===== src/rtl/dpll_acq_sequencer.sv =====
// DPLL acquisition/relock sequencer: coarse -> fine -> locked tracking with
// debounced lock qualification, bounded retries and a sticky fault state.
module dpll_acq_sequencer #(
  parameter int COARSE_CYC   = 64,
  parameter int FINE_TIMEOUT = 256,
  parameter int LOCK_QUAL    = 16,
  parameter int UNLOCK_QUAL  = 4,
  parameter int MAX_RETRY    = 3
) (
  input  logic       clk_ref,
  input  logic       rst,
  input  logic       enable,
  input  logic       lock_raw,
  output logic [1:0] gain_sel,
  output logic       dco_freeze,
  output logic       lock,
  output logic       relock_evt,
  output logic       acq_fail,
  output logic [2:0] state,
  output logic [3:0] retry_cnt
);

  localparam logic [2:0] S_IDLE   = 3'd0;
  localparam logic [2:0] S_COARSE = 3'd1;
  localparam logic [2:0] S_FINE   = 3'd2;
  localparam logic [2:0] S_LOCKED = 3'd3;
  localparam logic [2:0] S_FAULT  = 3'd4;

  localparam int M1   = (COARSE_CYC > FINE_TIMEOUT) ? COARSE_CYC : FINE_TIMEOUT;
  localparam int M2   = (LOCK_QUAL > UNLOCK_QUAL) ? LOCK_QUAL : UNLOCK_QUAL;
  localparam int MAXP = (M1 > M2) ? M1 : M2;
  localparam int CW   = $clog2(MAXP) + 1;

  // Terminal values are compared against the pre-increment count, so the
  // transition lands on exactly the N-th counted cycle.
  localparam logic [CW-1:0] COARSE_LAST = CW'(COARSE_CYC - 1);
  localparam logic [CW-1:0] FINE_LAST   = CW'(FINE_TIMEOUT - 1);
  localparam logic [CW-1:0] LQ_LAST     = CW'(LOCK_QUAL - 1);
  localparam logic [CW-1:0] UQ_LAST     = CW'(UNLOCK_QUAL - 1);
  localparam logic [3:0]    RETRY_MAX   = 4'(MAX_RETRY);

  logic [2:0]    state_q, state_d;
  logic [CW-1:0] cyc_q, cyc_d;
  logic [CW-1:0] lq_q, lq_d;
  logic [CW-1:0] uq_q, uq_d;
  logic [3:0]    retry_q, retry_d;
  logic          relock_d;
  logic [1:0]    gain_q;
  logic          freeze_q, lock_q, relock_q, fail_q;
  logic [4:0]    outs_d;

  function automatic logic [CW-1:0] sat_inc(input logic [CW-1:0] v);
    return (&v) ? v : v + CW'(1);
  endfunction

  // Output word {gain_sel, dco_freeze, lock, acq_fail} for a given state.
  function automatic logic [4:0] out_dec(input logic [2:0] s);
    case (s)
      S_COARSE: return {2'd3, 1'b0, 1'b0, 1'b0};
      S_FINE:   return {2'd2, 1'b0, 1'b0, 1'b0};
      S_LOCKED: return {2'd1, 1'b0, 1'b1, 1'b0};
      S_FAULT:  return {2'd0, 1'b1, 1'b0, 1'b1};
      default:  return {2'd0, 1'b1, 1'b0, 1'b0};
    endcase
  endfunction

  always_comb begin
    state_d  = state_q;
    cyc_d    = cyc_q;
    lq_d     = lq_q;
    uq_d     = uq_q;
    retry_d  = retry_q;
    relock_d = 1'b0;
    if (!enable) begin
      state_d = S_IDLE;
      cyc_d   = '0;
      lq_d    = '0;
      uq_d    = '0;
      retry_d = '0;
    end else begin
      case (state_q)
        S_IDLE: begin
          state_d = S_COARSE;
          cyc_d   = '0;
          lq_d    = '0;
          uq_d    = '0;
          retry_d = '0;
        end
        S_COARSE: begin
          if (cyc_q == COARSE_LAST) begin
            state_d = S_FINE;
            cyc_d   = '0;
            lq_d    = '0;
            uq_d    = '0;
          end else begin
            cyc_d = sat_inc(cyc_q);
          end
        end
        S_FINE: begin
          cyc_d = sat_inc(cyc_q);
          lq_d  = lock_raw ? sat_inc(lq_q) : '0;
          // Lock qualification takes precedence over a coincident timeout.
          if (lock_raw && (lq_q == LQ_LAST)) begin
            state_d = S_LOCKED;
            cyc_d   = '0;
            lq_d    = '0;
            uq_d    = '0;
            retry_d = '0;
          end else if (cyc_q == FINE_LAST) begin
            cyc_d = '0;
            lq_d  = '0;
            uq_d  = '0;
            if (retry_q < RETRY_MAX) begin
              retry_d = retry_q + 4'd1;
              state_d = S_COARSE;
            end else begin
              state_d = S_FAULT;
            end
          end
        end
        S_LOCKED: begin
          uq_d = lock_raw ? '0 : sat_inc(uq_q);
          if (!lock_raw && (uq_q == UQ_LAST)) begin
            state_d  = S_FINE;
            relock_d = 1'b1;
            cyc_d    = '0;
            lq_d     = '0;
            uq_d     = '0;
          end
        end
        S_FAULT: ;
        default: state_d = S_IDLE;
      endcase
    end
  end

  assign outs_d = out_dec(state_d);

  always_ff @(posedge clk_ref or posedge rst) begin
    if (rst) begin
      state_q  <= S_IDLE;
      cyc_q    <= '0;
      lq_q     <= '0;
      uq_q     <= '0;
      retry_q  <= '0;
      gain_q   <= 2'd0;
      freeze_q <= 1'b1;
      lock_q   <= 1'b0;
      relock_q <= 1'b0;
      fail_q   <= 1'b0;
    end else begin
      state_q  <= state_d;
      cyc_q    <= cyc_d;
      lq_q     <= lq_d;
      uq_q     <= uq_d;
      retry_q  <= retry_d;
      gain_q   <= outs_d[4:3];
      freeze_q <= outs_d[2];
      lock_q   <= outs_d[1];
      fail_q   <= outs_d[0];
      relock_q <= relock_d;
    end
  end

  assign gain_sel   = gain_q;
  assign dco_freeze = freeze_q;
  assign lock       = lock_q;
  assign relock_evt = relock_q;
  assign acq_fail   = fail_q;
  assign state      = state_q;
  assign retry_cnt  = retry_q;

endmodule


===== config.mk =====
export PLATFORM = ihp-sg13g2
export DESIGN_NAME = dpll_acq_sequencer
export DESIGN_NICKNAME = d
export VERILOG_FILES = /design/src/rtl/dpll_acq_sequencer.sv
export SDC_FILE = /design/constraint.sdc
export NUM_CORES = 1
export LEC_CHECK = 0
export BUFFER_PORTS_ARGS = -buffer_cell sg13g2_buf_4
export CORE_UTILIZATION = 31
export CTS_CLUSTER_DIAMETER = 80
export DETAILED_ROUTE_END_ITERATION = 8
export MAX_ROUTING_LAYER = Metal4
export PLACE_DENSITY = 0.44
export SLEW_MARGIN = 0
export SYNTH_ARGS = -nofsm -noshare
export SYNTH_HDL_FRONTEND = slang
export SYNTH_SLANG_ARGS = --single-unit

===== constraint.sdc =====
create_clock -name clk_ref -period 1.9 [get_ports clk_ref]
set_input_delay 0.095 -clock clk_ref [delete_from_list [all_inputs] [get_ports clk_ref]]
set_output_delay 0.095 -clock clk_ref [all_outputs]
set_load 0.02 [all_outputs]

Yosys cells after proc, flatten, opt, wreduce, memory -nomap -nowiden. Cells that the tools add are included.

Add/sub/neg operators: 4. Order comparisons: 1. Equality and inequality tests: 20. Multiplexer cells: 37. Reductions and logical operators: 11.

Operator list (count): 9-bit two-way mux (18); 9-bit case mux with 4 select lines (3); 9-bit by 1-bit adder with 9-bit output (second input constant) (3); 9-bit AND reduction (3); 5-bit case mux with 4 select lines (1); 3-bit two-way mux (6); 4-bit two-way mux (4); 3-bit case mux with 5 select lines (1); 3-bit by 2-bit == test with 1-bit output (second input constant) (4); 9-bit by 2-bit == test with 1-bit output (second input constant) (1); 9-bit by 4-bit == test with 1-bit output (second input constant) (1); 9-bit by 6-bit == test with 1-bit output (second input constant) (1); 9-bit by 8-bit == test with 1-bit output (second input constant) (1); 4-bit != test (second input constant) (2); 4-bit case mux with 2 select lines (1); 4-bit AND reduction (2); 3-bit by 1-bit == test with 1-bit output (second input constant) (2); 3-bit == test (second input constant) (2); 3-bit != test (second input constant) (2); 6-bit != test (second input constant) (1); 5-bit by 1-bit != test with 1-bit output (second input constant) (1); 5-bit != test (second input constant) (1); 4-bit by 1-bit adder with 4-bit output (second input constant) (1); 4-bit by 2-bit less-than comparator with 1-bit output (second input constant) (1); other kinds (7) (10).

Flip-flop bits (word level): 40. Bits of input ports: 4. Output and inout bits: 13. Logic and storage cells: 83.

Logic depth before layout (Yosys ltp). Gate-level depths: netlist of the first run.

Depth after elaboration: 8. Mapped depth: 8. Depth with buffers taken out: 6.

Worst setup path after synthesis of the first run. OpenSTA, ideal clock, no wires.

Path kind: register to register. Start: reg lq_q[1]. End: reg uq_q[4]. Setup time: 0.122 ns. Arrival time: 1.321 ns. Required time: 1.778 ns. Slack: 0.456 ns. Cell stages (with the launch flop): 9. Path buffers: 2. Period minus slack after synthesis: 1.444 ns. Path through: dfrbpq_1 and4_1 buf_8 nand4_1 and2_2 a221oi_1 and2_1 buf_8 o21ai_1.

Word-level cells in the longest chain between the ends: 5. Elaborated cells on any way between the ends: 7. Those cells by class: eq/ne (2); mux (3); reduce/logical (2).

Ends and longest elaborated chain: start: declaration (RTL line 44) `logic [CW-1:0] lq_q, lq_d;`; start signal: assignment (RTL line 154) `lq_q <= lq_d;`; 9-bit by 4-bit == test with 1-bit output (*) (RTL line 103) `if (lock_raw && (lq_q == LQ_LAST)) begin`; 1-bit logical AND (*) (RTL line 103); 9-bit two-way mux (RTL line 103); 9-bit case mux with 4 select lines (RTL line 81) `case (state_q)`; 9-bit two-way mux (RTL line 74) `if (!enable) begin`; end signal: assignment (RTL line 155) `uq_q <= uq_d;`; end: declaration (RTL line 45) `logic [CW-1:0] uq_q, uq_d;`.

Mark *: on every way between the ends. The rest lies on a longest branch, timed or not. A chain may end at the register's enable or synchronous reset.

Worst setup path in the final report of the first run.
Start: reg uq_q[4]. End: reg lq_q[6].

Word-level cells in the longest chain between the ends: 4.

Ends and longest elaborated chain: 9-bit by 2-bit == test with 1-bit output (RTL line 123) `if (!lock_raw && (uq_q == UQ_LAST)) begin`; 1-bit logical AND (RTL line 123); 3-bit != test (no source line); 4-bit AND reduction (no source line).

No other way between the ends.

==> impl_metrics.toml, run 1 <==
[status]
status = "finished clean"

[worst_hold_path]
hp-class = "input port to flip-flop"
min_path_cells = 3
min_to = "state[1]"
min_from = "enable"

[power_and_ir_drop]
vdd_drop_max_uv = 1995
pwr_density_cell_mw_per_mm2 = 358.9
p_total_mw = 1.504
leakage_nw = 485.8

[cts]
root_buffer = "buf_4"
path_clk_slew_ps = 40
cts_setup_buffers = 0
clock_latency_ps = 230
clockBufferDepth = 2
cts_resized = 0
tritoncts = "built"
cts_sinks = 38
cts-hold-fix-buffers = 0
h-tree-depth = 3
numCtsBuffers = 9

[timing]
finClkSkew_ps = 3.198
worstMarginPinSlew_ps = 307.3
layout_min_cycle_time_ps = 1672
drv_fanout = 0
clock.fmax_mhz = 598.1
period_share_pct = 88.00
holdWs_ps = 54.28
slew_headroom_pct = 87.74
fin_ws_ps = 227.9
hold_violations = 0
finalSetupViolations = 0
rsz0062_at_grt = "no"
setup_tns_ps = 0
finalMaxSlewViolations = 0

[floorplanning]
die_w_um = 145.9
die_height_um = 145.9
ios = 17
core_area_mm2 = 0.01168
dieArea_mm2 = 0.02129
initial_core_util_pct = 32.64
num_rows = 28
n_tap_cell = 0

[yosys]
yosys_warnings = 1
synthXorXnorAreaFrac_pct = 0.3806
synthMuxAreaShare_pct = 0.9516
synth-seq-cells = 38
synth_comb_area_leader = "simple AND/OR/NAND/NOR gates"
syn-cell-area_mm2 = 0.003814
synth_compound_area_share_pct = 18.59
synth.net_count = 253
synthCells = 249
synthDistinctLibCells = 31
postSynthAreaPerCell_um2 = 15.32
synth_top_flop_cell = "dfrbpq_1"
synth-simple-area-share_pct = 24.65
ys_seq_area_share_pct = 48.82

[critical_path]
end_kind = "flip-flop"
crit_type = "flip-flop to flip-flop"
arrival_ps = 1780
reg2reg_to = "lq_q[6]"
ff2ff_setup_slack_ps = 230
rr_worst_depth = 6
critPathMaxFanout = 7
r2r_start = "uq_q[4]"
worst_ep_required_time_ps = 2000
worstSetupStartpointType = "flip-flop"

[route]
vias = 1778
wl_per_cell_um = 23.49
firstDrtPassIters = 4
routed_wl_mm = 6.600
drc_errors = 0
vias_per_cell = 6.327
drtAntennaViolNets = 0
detail_route.iter0.violations = 115

[global_route]
grt_antenna_before_repair = 0
grt.overflow.total = 0
grt_pass1_wl_mm = 11.28
grt_usage_pct = 6.575
grt_max_degree = 9
first_global_vias = 1929

[finish]
final_cell_mix = "dfrbpq_1, inv_1, a21oi_1, buf_4, o21ai_1"
area_growth_syn_to_layout_pct = 9.895
fin_area_mm2 = 0.004191
n_fill_cell = 751
diodes = 0
final_common_cell = "dfrbpq_1"
final_nets = 285
drive_above_1_share_pct = 12.10

[placement]
gp_congestion = 0.5893
pre_cts_slack_ps = 263.0
post-dp-hpwl_mm = 4.951
port_buffers = 16
place_area_mm2 = 0.004050

[job]
maxCapViolations = 0
==> power breakdown <==
part / internal [mW] / total [mW] / switching (mW)
clock network: 0.177 / 0.368 / 0.191
logic: 0.0182 / 0.0523 / 0.0341
registers: 1.08 / 1.08 / 0.00237
==> critical path, stage by stage, from the launching register on <==
cell      delay (ps)
dfrbpq_1         210
nor4_1           220
nand4_1          300
a22oi_1          320
nor2b_2          260
nand4_1          140
a22oi_1          100
==> registers in the layout, summed over array words and instances (netlist names) <==
signal,cells
cyc_q,9
state,2
relock_evt,1
uq_q,9
dco_freeze,1
retry_cnt,4
gain_sel,1
lq_q,9
lock,1
acq_fail,1
==> cell type report <==
class / instances / area (um^2) / share of cell area [%]
clock inverters: 2 / 10.89 / 0.2597
inverters: 25 / 136.1 / 3.247
multi-input cells: 175 / 1700 / 40.56
clock buffers: 9 / 130.6 / 3.117
repair buffers: 32 / 352.0 / 8.398
flip-flops and latches: 38 / 1862 / 44.42
==> cell usage after synthesis (2+ instances only) <==
cell type	n	area share, %
a21oi_1	26	6.2
and2_1	9	2.1
buf_2	2	0.48
a22oi_1	12	3.4
and4_1	3	1.1
a21oi_2	3	1.1
nand4_1	8	2.3
nand2b_1	10	2.4
buf_8	2	1.2
nand2_1	19	3.6
nor4_1	2	0.57
mux2_1	2	0.95
and3_1	5	1.7
nor2b_1	4	0.95
or2_1	2	0.48
o21ai_1	23	5.5
a21o_1	6	2.0
nor3_1	3	0.71
nor2_1	12	2.3
buf_1	7	1.3
inv_1	25	3.6
dfrbpq_1	38	49
nand3_1	18	4.3
==> through the flow <==
| stage | utilization (%) | std cells |
|---|---|---|
| 2_1_floorplan | - | 249 |
| 3_3_place_gp | 34.66 | 270 |
| 3_5_place_dp | 34.66 | 270 |
| 4_1_cts | 35.87 | 281 |
| 5_1_grt | 35.87 | 281 |
| 6_report | 35.87 | 281 |
==> routing by layer <==
| metal | global-route usage, % | wire length [um] | share of wire (%) |
|---|---|---|---|
| Metal5 | - | 0 | 0 |
| Metal2 | 11.60 | 3421 | 52 |
| Metal3 | 7.665 | 3065 | 46 |
| Metal4 | 0.1082 | 114 | 1.7 |
==> cell families (layout without fill, tap and decap cells) <==
| group | Yosys count | count (layout) |
|---|---|---|
| AO/OA/AOI/OAI | 71 | 71 |
| XOR/XNOR | 1 | 1 |
| buffers and inverters | 36 | 68 |
| flip-flops | 38 | 38 |
| multiplexers | 2 | 2 |
| AND/OR/NAND/NOR | 101 | 101 |
==> how the worst max path moves through the flow <==
stage	startpoint	endpoint	slack [ps]	cells after the start
global route	uq_q[4]	lq_q[6]	90	6
CTS	uq_q[4]	lq_q[6]	240	6
global placement	uq_q[4]	lq_q[6]	370	6
floorplan	lq_q[1]	uq_q[4]	460	8
finish	uq_q[4]	lq_q[6]	230	6
detailed placement	uq_q[4]	lq_q[6]	260	6
Power figures use the tool's default switching activity.
==> run 2, diff against run 1 <==
--- a/config.mk
+++ b/config.mk
@@ -5,12 +5,13 @@
 export SDC_FILE = /design/constraint.sdc
 export NUM_CORES = 1
 export LEC_CHECK = 0
+export ABC_AREA = 1
 export BUFFER_PORTS_ARGS = -buffer_cell sg13g2_buf_4
-export CORE_UTILIZATION = 31
+export CORE_UTILIZATION = 59
 export CTS_CLUSTER_DIAMETER = 80
 export DETAILED_ROUTE_END_ITERATION = 8
 export MAX_ROUTING_LAYER = Metal4
-export PLACE_DENSITY = 0.44
+export PLACE_DENSITY = 0.78
 export SLEW_MARGIN = 0
 export SYNTH_ARGS = -nofsm -noshare
 export SYNTH_HDL_FRONTEND = slang
==> run 2 against run 1 <==
Net effect: synthesized cell count grew 7.6%; final area rose by 0.78%; largest power group unchanged; global-route usage up 2.3 points; via count fell by 5.4%; utilization increased by 34 points; critical path depth is 4 higher.
==> impl_metrics.toml, run 2 <==
[cts]
cts_sinks = 38
clockBufferDepth = 2
clock_latency_ps = 230
numCtsBuffers = 9
tritoncts = "built"
h-tree-depth = 3
cts_setup_buffers = 0
cts-hold-fix-buffers = 0
path_clk_slew_ps = 50
root_buffer = "buf_4"
cts_resized = 0

[global_route]
first_global_vias = 1736
grt_max_degree = 9
grt_antenna_before_repair = 0
grt_usage_pct = 8.847
use_metal3_pct = 9.877
grt.overflow.total = 0
grt_util_metal4_pct = 0.07003
grt_pass1_wl_mm = 9.604
use_metal2_pct = 16.25
busiest_layer = "Metal2"

[critical_path]
worstSetupStartpointType = "flip-flop"
worst_ep_required_time_ps = 2010
arrival_ps = 1790
r2r_start = "uq_q[0]"
ff2ff_setup_slack_ps = 210
startpoint = "uq_q[0]"
reg2reg_to = "uq_q[7]"
rr_worst_depth = 10
end_kind = "flip-flop"
critPathMaxFanout = 8
setup.worst_path.end = "uq_q[7]"
crit_type = "flip-flop to flip-flop"

[timing]
drv_fanout = 0
hold_violations = 0
period_share_pct = 88.85
finClkSkew_ps = 8.527
rsz0062_at_grt = "no"
setup_tns_ps = 0
worstMarginPinSlew_ps = 332.0
clock.fmax_mhz = 592.3
finalMaxSlewViolations = 0
finalSetupViolations = 0
slew_headroom_pct = 86.76
holdWs_ps = 62.94
layout_min_cycle_time_ps = 1688

[placement]
gp_congestion = 0.5820
post-dp-hpwl_mm = 4.388
dp.cells = 288
port_buffers = 16

[power_and_ir_drop]
clock_power_share_pct = 23.5
power.switching_fraction_pct = 14.42
pwr_density_cell_mw_per_mm2 = 354.8
p_int_mw = 1.283
power_frac_seq_pct = 72.7
leakage_nw = 135.7
power.switching_uw = 216.1
vdd_drop_max_uv = 2619
p_total_mw = 1.499
combPwrFrac_pct = 3.8

[status]
status = "finished clean"

[route]
drc_errors = 0
detail_route.iter0.violations = 77
firstDrtPassIters = 4
wl_metal4_um = 118
drtAntennaViolNets = 0
vias_per_cell = 5.625
routed_wl_mm = 5.572
wl_metal2_mm = 2.945
wl_metal3_mm = 2.508
wl_per_cell_um = 18.64
vias = 1682

[floorplanning]
n_tap_cell = 0
die_w_um = 115.6
core_area_mm2 = 0.006060
die_height_um = 115.6
num_rows = 20
initial_core_util_pct = 63.17
ios = 17
dieArea_mm2 = 0.01335

[finish]
n_fill_cell = 299
final_cell_mix = "nand2_1, inv_1, dfrbpq_1, nor2_1, buf_4"
stdcell_count = 299
final_common_cell = "nand2_1"
area.sequential_mm2 = 0.001862
area_growth_syn_to_layout_pct = 10.33
drive_above_1_share_pct = 18.06
multi_input_area_mm2 = 0.001706
top_regs = "cyc_q x9, lq_q x9, uq_q x9"
diodes = 0
final_nets = 303

[yosys]
ys_seq_area_share_pct = 48.63
yosysTopAreaCellShare_pct = 48.63
yosys_warnings = 1
synth_most_common_cell = "nand2_1"
synthCells = 268
synth_top_flop_cell = "dfrbpq_1"
syn-cell-area_mm2 = 0.003828
postSynthAreaPerCell_um2 = 14.29
synth_common_cells = "nand2_1, inv_1, dfrbpq_1"
synthDistinctLibCells = 22
synth_area_leaders = "dfrbpq_1, nand2_1, nand2_2"
synth-seq-cells = 38
synth.net_count = 272
synth_top_area_cell = "dfrbpq_1"

[job]
maxCapViolations = 0

[worst_hold_path]
hp-class = "input port to flip-flop"
min_path_cells = 3
run 2: cell type report:
| cell class | instances | area share (%) |
|---|---|---|
| clock buffers | 9 | 3.093 |
| clock inverters | 2 | 0.2577 |
| inverters | 42 | 5.498 |
| multi-input cells | 185 | 40.38 |
| flip-flops and latches | 38 | 44.07 |
| repair buffers | 23 | 6.701 |
run 2: critical path, stage by stage (launching register included):
cell and delay [ps]:
dfrbpq_1 260, nand3_1 210, nand3b_1 210, nor2_1 110, nand2_1 100, nor2_1 120
nand3_1 100, nand4_1 70, buf_1 250, nand2_2 90, nand2_2 30
run 2: worst min path at each step:
stage                  from            to  slack (ps)
6_report             enable      state[1]          60
3_3_place_gp        uq_q[5]       uq_q[5]         280
3_5_place_dp   retry_cnt[2]  retry_cnt[2]         280
4_1_cts              enable   gain_sel[1]          60
2_1_floorplan        enable      state[1]         190
5_1_grt              enable      state[1]          50
run 2: layer usage:
layer   vias up  part of all wire [%]
Metal5        -                     0
Metal4        0                   2.1
Metal3       26                    45
Metal2      715                    53
Metal1      941                     -
run 2: through the flow:
| stage | setup slack [ps] | cell area [um^2] | util [%] |
|---|---|---|---|
| final | 211.8 | 4224 | 69.70 |
| after global routing | 22.40 | 4224 | 69.70 |
| after CTS | 220.8 | 4224 | 69.70 |
| after detailed placement | 235.1 | 4082 | 67.37 |
| after global placement | 317.8 | 4082 | 67.37 |
| after floorplan | 576.3 | 3828 | - |
run 2: power groups by stage:
stage          clock network [mW]  logic (mW)  registers (mW)
5_1_grt                     0.398      0.0643            1.09
3_5_place_dp                    0      0.0581            1.10
3_3_place_gp                    0      0.0575            1.10
6_report                    0.352      0.0572            1.09
2_1_floorplan                   0      0.0343            1.10
4_1_cts                     0.361      0.0582            1.09
run 2: logic make-up after synthesis:
| family | Yosys count | share of synthesized area, % |
|---|---|---|
| and+or+nand+nor | 138 | 31.28 |
| buffers and inverters | 45 | 6.825 |
| DFF | 38 | 48.63 |
| AOI/OAI and AO/OA | 37 | 9.476 |
| xor gates and xnor gates | 10 | 3.792 |
==> run 3, diff against run 2 <==
--- a/config.mk
+++ b/config.mk
@@ -7,11 +7,12 @@
 export LEC_CHECK = 0
 export ABC_AREA = 1
 export BUFFER_PORTS_ARGS = -buffer_cell sg13g2_buf_4
-export CORE_UTILIZATION = 59
+export CORE_UTILIZATION = 53
 export CTS_CLUSTER_DIAMETER = 80
 export DETAILED_ROUTE_END_ITERATION = 8
 export MAX_ROUTING_LAYER = Metal4
-export PLACE_DENSITY = 0.78
+export PLACE_DENSITY = 0.74
+export RECOVER_POWER = 25
 export SLEW_MARGIN = 0
 export SYNTH_ARGS = -nofsm -noshare
 export SYNTH_HDL_FRONTEND = slang
==> constraint.sdc (replaced) <==
create_clock -name clk_ref -period 1.49 [get_ports clk_ref]
set_input_delay 0.0745 -clock clk_ref [delete_from_list [all_inputs] [get_ports clk_ref]]
set_output_delay 0.0745 -clock clk_ref [all_outputs]
set_load 0.02 [all_outputs]
==> run 3 against run 2 <==
Net effect: sequential share of layout area is 2.1 points lower; critical path depth stayed put; via count is 9.2% higher; cell count is 8.0% higher; critical endpoint is now lq_q[2].
==> impl_metrics.toml, run 3 (same netlist as run 2, synthesis figures left out) <==
[status]
status = "finished clean"

[floorplanning]
n_tap_cell = 0
initial_core_util_pct = 54.49
die_height_um = 120.0
dieArea_mm2 = 0.01440
num_rows = 22
die_w_um = 120.0
core_area_mm2 = 0.007025
ios = 17

[timing]
worstMarginPinSlew_ps = 210.5
slew_headroom_pct = 91.60
finClkSkew_ps = 5.452
period_share_pct = 94.50
clock.fmax_mhz = 710.2
holdWs_ps = 42.17
hold_violations = 0
setup_tns_ps = 0
finalSetupViolations = 0
drv_fanout = 0
layout_min_cycle_time_ps = 1408
fin_ws_ps = 81.96
rsz0062_at_grt = "yes"
finalMaxSlewViolations = 0

[route]
wl_per_cell_um = 18.73
firstDrtPassIters = 4
vias = 1837
routed_wl_mm = 6.050
detail_route.iter0.violations = 83
drtAntennaViolNets = 0
drc_errors = 0
vias_per_cell = 5.687

[power_and_ir_drop]
clock_power_share_pct = 23.6
power_frac_seq_pct = 72.1
combPwrFrac_pct = 4.3
power.switching_fraction_pct = 14.74
pwr_density_cell_mw_per_mm2 = 432.0
leakage_nw = 183.2
vdd_drop_max_uv = 6538
p_total_mw = 1.925
p_int_mw = 1.641
power.switching_uw = 283.8

[job]
maxCapViolations = 0

[critical_path]
crit_path_top_delay_cell = "dfrbpq_2"
cpMostUsedCell = "nand2_2"
crit_type = "flip-flop to flip-flop"
cp_cell_sequence = "nand2_2 -> nor3_2 -> nand3_1 -> nor3_2 -> nand2_2 -> buf_1 -> nand3b_1 -> nand2_2 -> nand2_2 -> o21ai_1"
worstSetupStartpointType = "flip-flop"
ff2ff_setup_slack_ps = 80
arrival_ps = 1510
end_kind = "flip-flop"
worst_ep_required_time_ps = 1600
slowest_delay_ps = 210
critPathMaxFanout = 6

[placement]
port_buffers = 16
pre_cts_slack_ps = 51.20
post-dp-hpwl_mm = 4.554
gp_congestion = 0.5731

[finish]
fin_util_pct = 63.43
n_fill_cell = 370
top_regs = "cyc_q x9, lq_q x9, uq_q x9"
multi_input_area_mm2 = 0.001745
drive_above_1_share_pct = 21.98
area_growth_syn_to_layout_pct = 16.40
area.sequential_mm2 = 0.001869
final_cell_mix = "nand2_1, inv_1, dfrbpq_1, nand2_2, buf_1"
final_nets = 327
final_common_cell = "nand2_1"
diodes = 0

[cts]
path_clk_slew_ps = 40
root_buffer = "buf_4"
numCtsBuffers = 9
clockBufferDepth = 2
tritoncts = "built"
clock_latency_ps = 230
h-tree-depth = 3
cts_sinks = 38
cts-hold-fix-buffers = 0

[global_route]
first_global_vias = 1740
grt.overflow.total = 0
grt_antenna_before_repair = 0
grt_pass1_wl_mm = 9.756
grt_usage_pct = 8.464
grt_max_degree = 9

[worst_hold_path]
hp-class = "input port to flip-flop"
## run 3: changes by cell type in the layout (fill, tap and decap cells not counted)
cell	before	now
buf_1	7	28
nor2_1	25	19
nor2_2	1	7
nand2_1	51	46
nand2_2	23	28
dfrbpq_1	38	34
dfrbpq_2	0	4
buf_2	0	2
dlygate4sd2_1	0	1
## run 3: path summary, 6_finish.rpt
| path | startpoint | to | cells after the start |
|---|---|---|---|
| min in group asynchronous | rst | uq_q[3] | 2 |
| max | cyc_q[0] | lq_q[2] | 10 |
| max in group asynchronous | rst | retry_cnt[0] | 4 |
| max reg2reg | cyc_q[0] | lq_q[2] | 10 |
| min reg2reg | retry_cnt[2] | retry_cnt[2] | 2 |
| min | enable | state[0] | 3 |
## run 3: worst max-delay path: cells and delay by family (launching register included)
kind	cells	cell delay, ps
buffers and inverters	1	90
DFF	1	210
and+or+nand+nor	8	910
AOI/OAI and AO/OA	1	70
## run 3: layout make-up
type                            instances  area share [%]
Sequential cell                        38           41.94
Multi-Input combinational cell        185           39.17
Timing Repair Buffer                   47           10.50
Inverter                               42           5.212
Clock buffer                            9           2.932
Clock inverter                          2          0.2443
## run 3: stage by stage
stage               std cells  cell area (um^2)
floorplan                 268              3828
global placement          303              4195
detailed placement        303              4195
CTS                       314              4336
global route              323              4456
finish                    323              4456
## run 3: per-layer routing
layer	GRT usage (%)	routed length, um
Metal5	-	0
Metal3	9.086	2546
Metal2	16.11	3323
Metal4	0	180
## run 3: what timing repair did
item                                   in CTS  in global routing
gates resized for setup                     0                 18
setup endpoints to repair                   0                 32
endpoints found under the hold margin       0                  0
setup buffers                               0                  9
## run 3: power by group through the flow
stage / combinational (mW) / clock [mW] / sequential (mW)
after global placement: 0.0795 / 0 / 1.40
after detailed placement: 0.0806 / 0 / 1.40
after floorplan: 0.0438 / 0 / 1.41
after global routing: 0.0908 / 0.513 / 1.39
final: 0.0819 / 0.454 / 1.39
after CTS: 0.0807 / 0.473 / 1.39
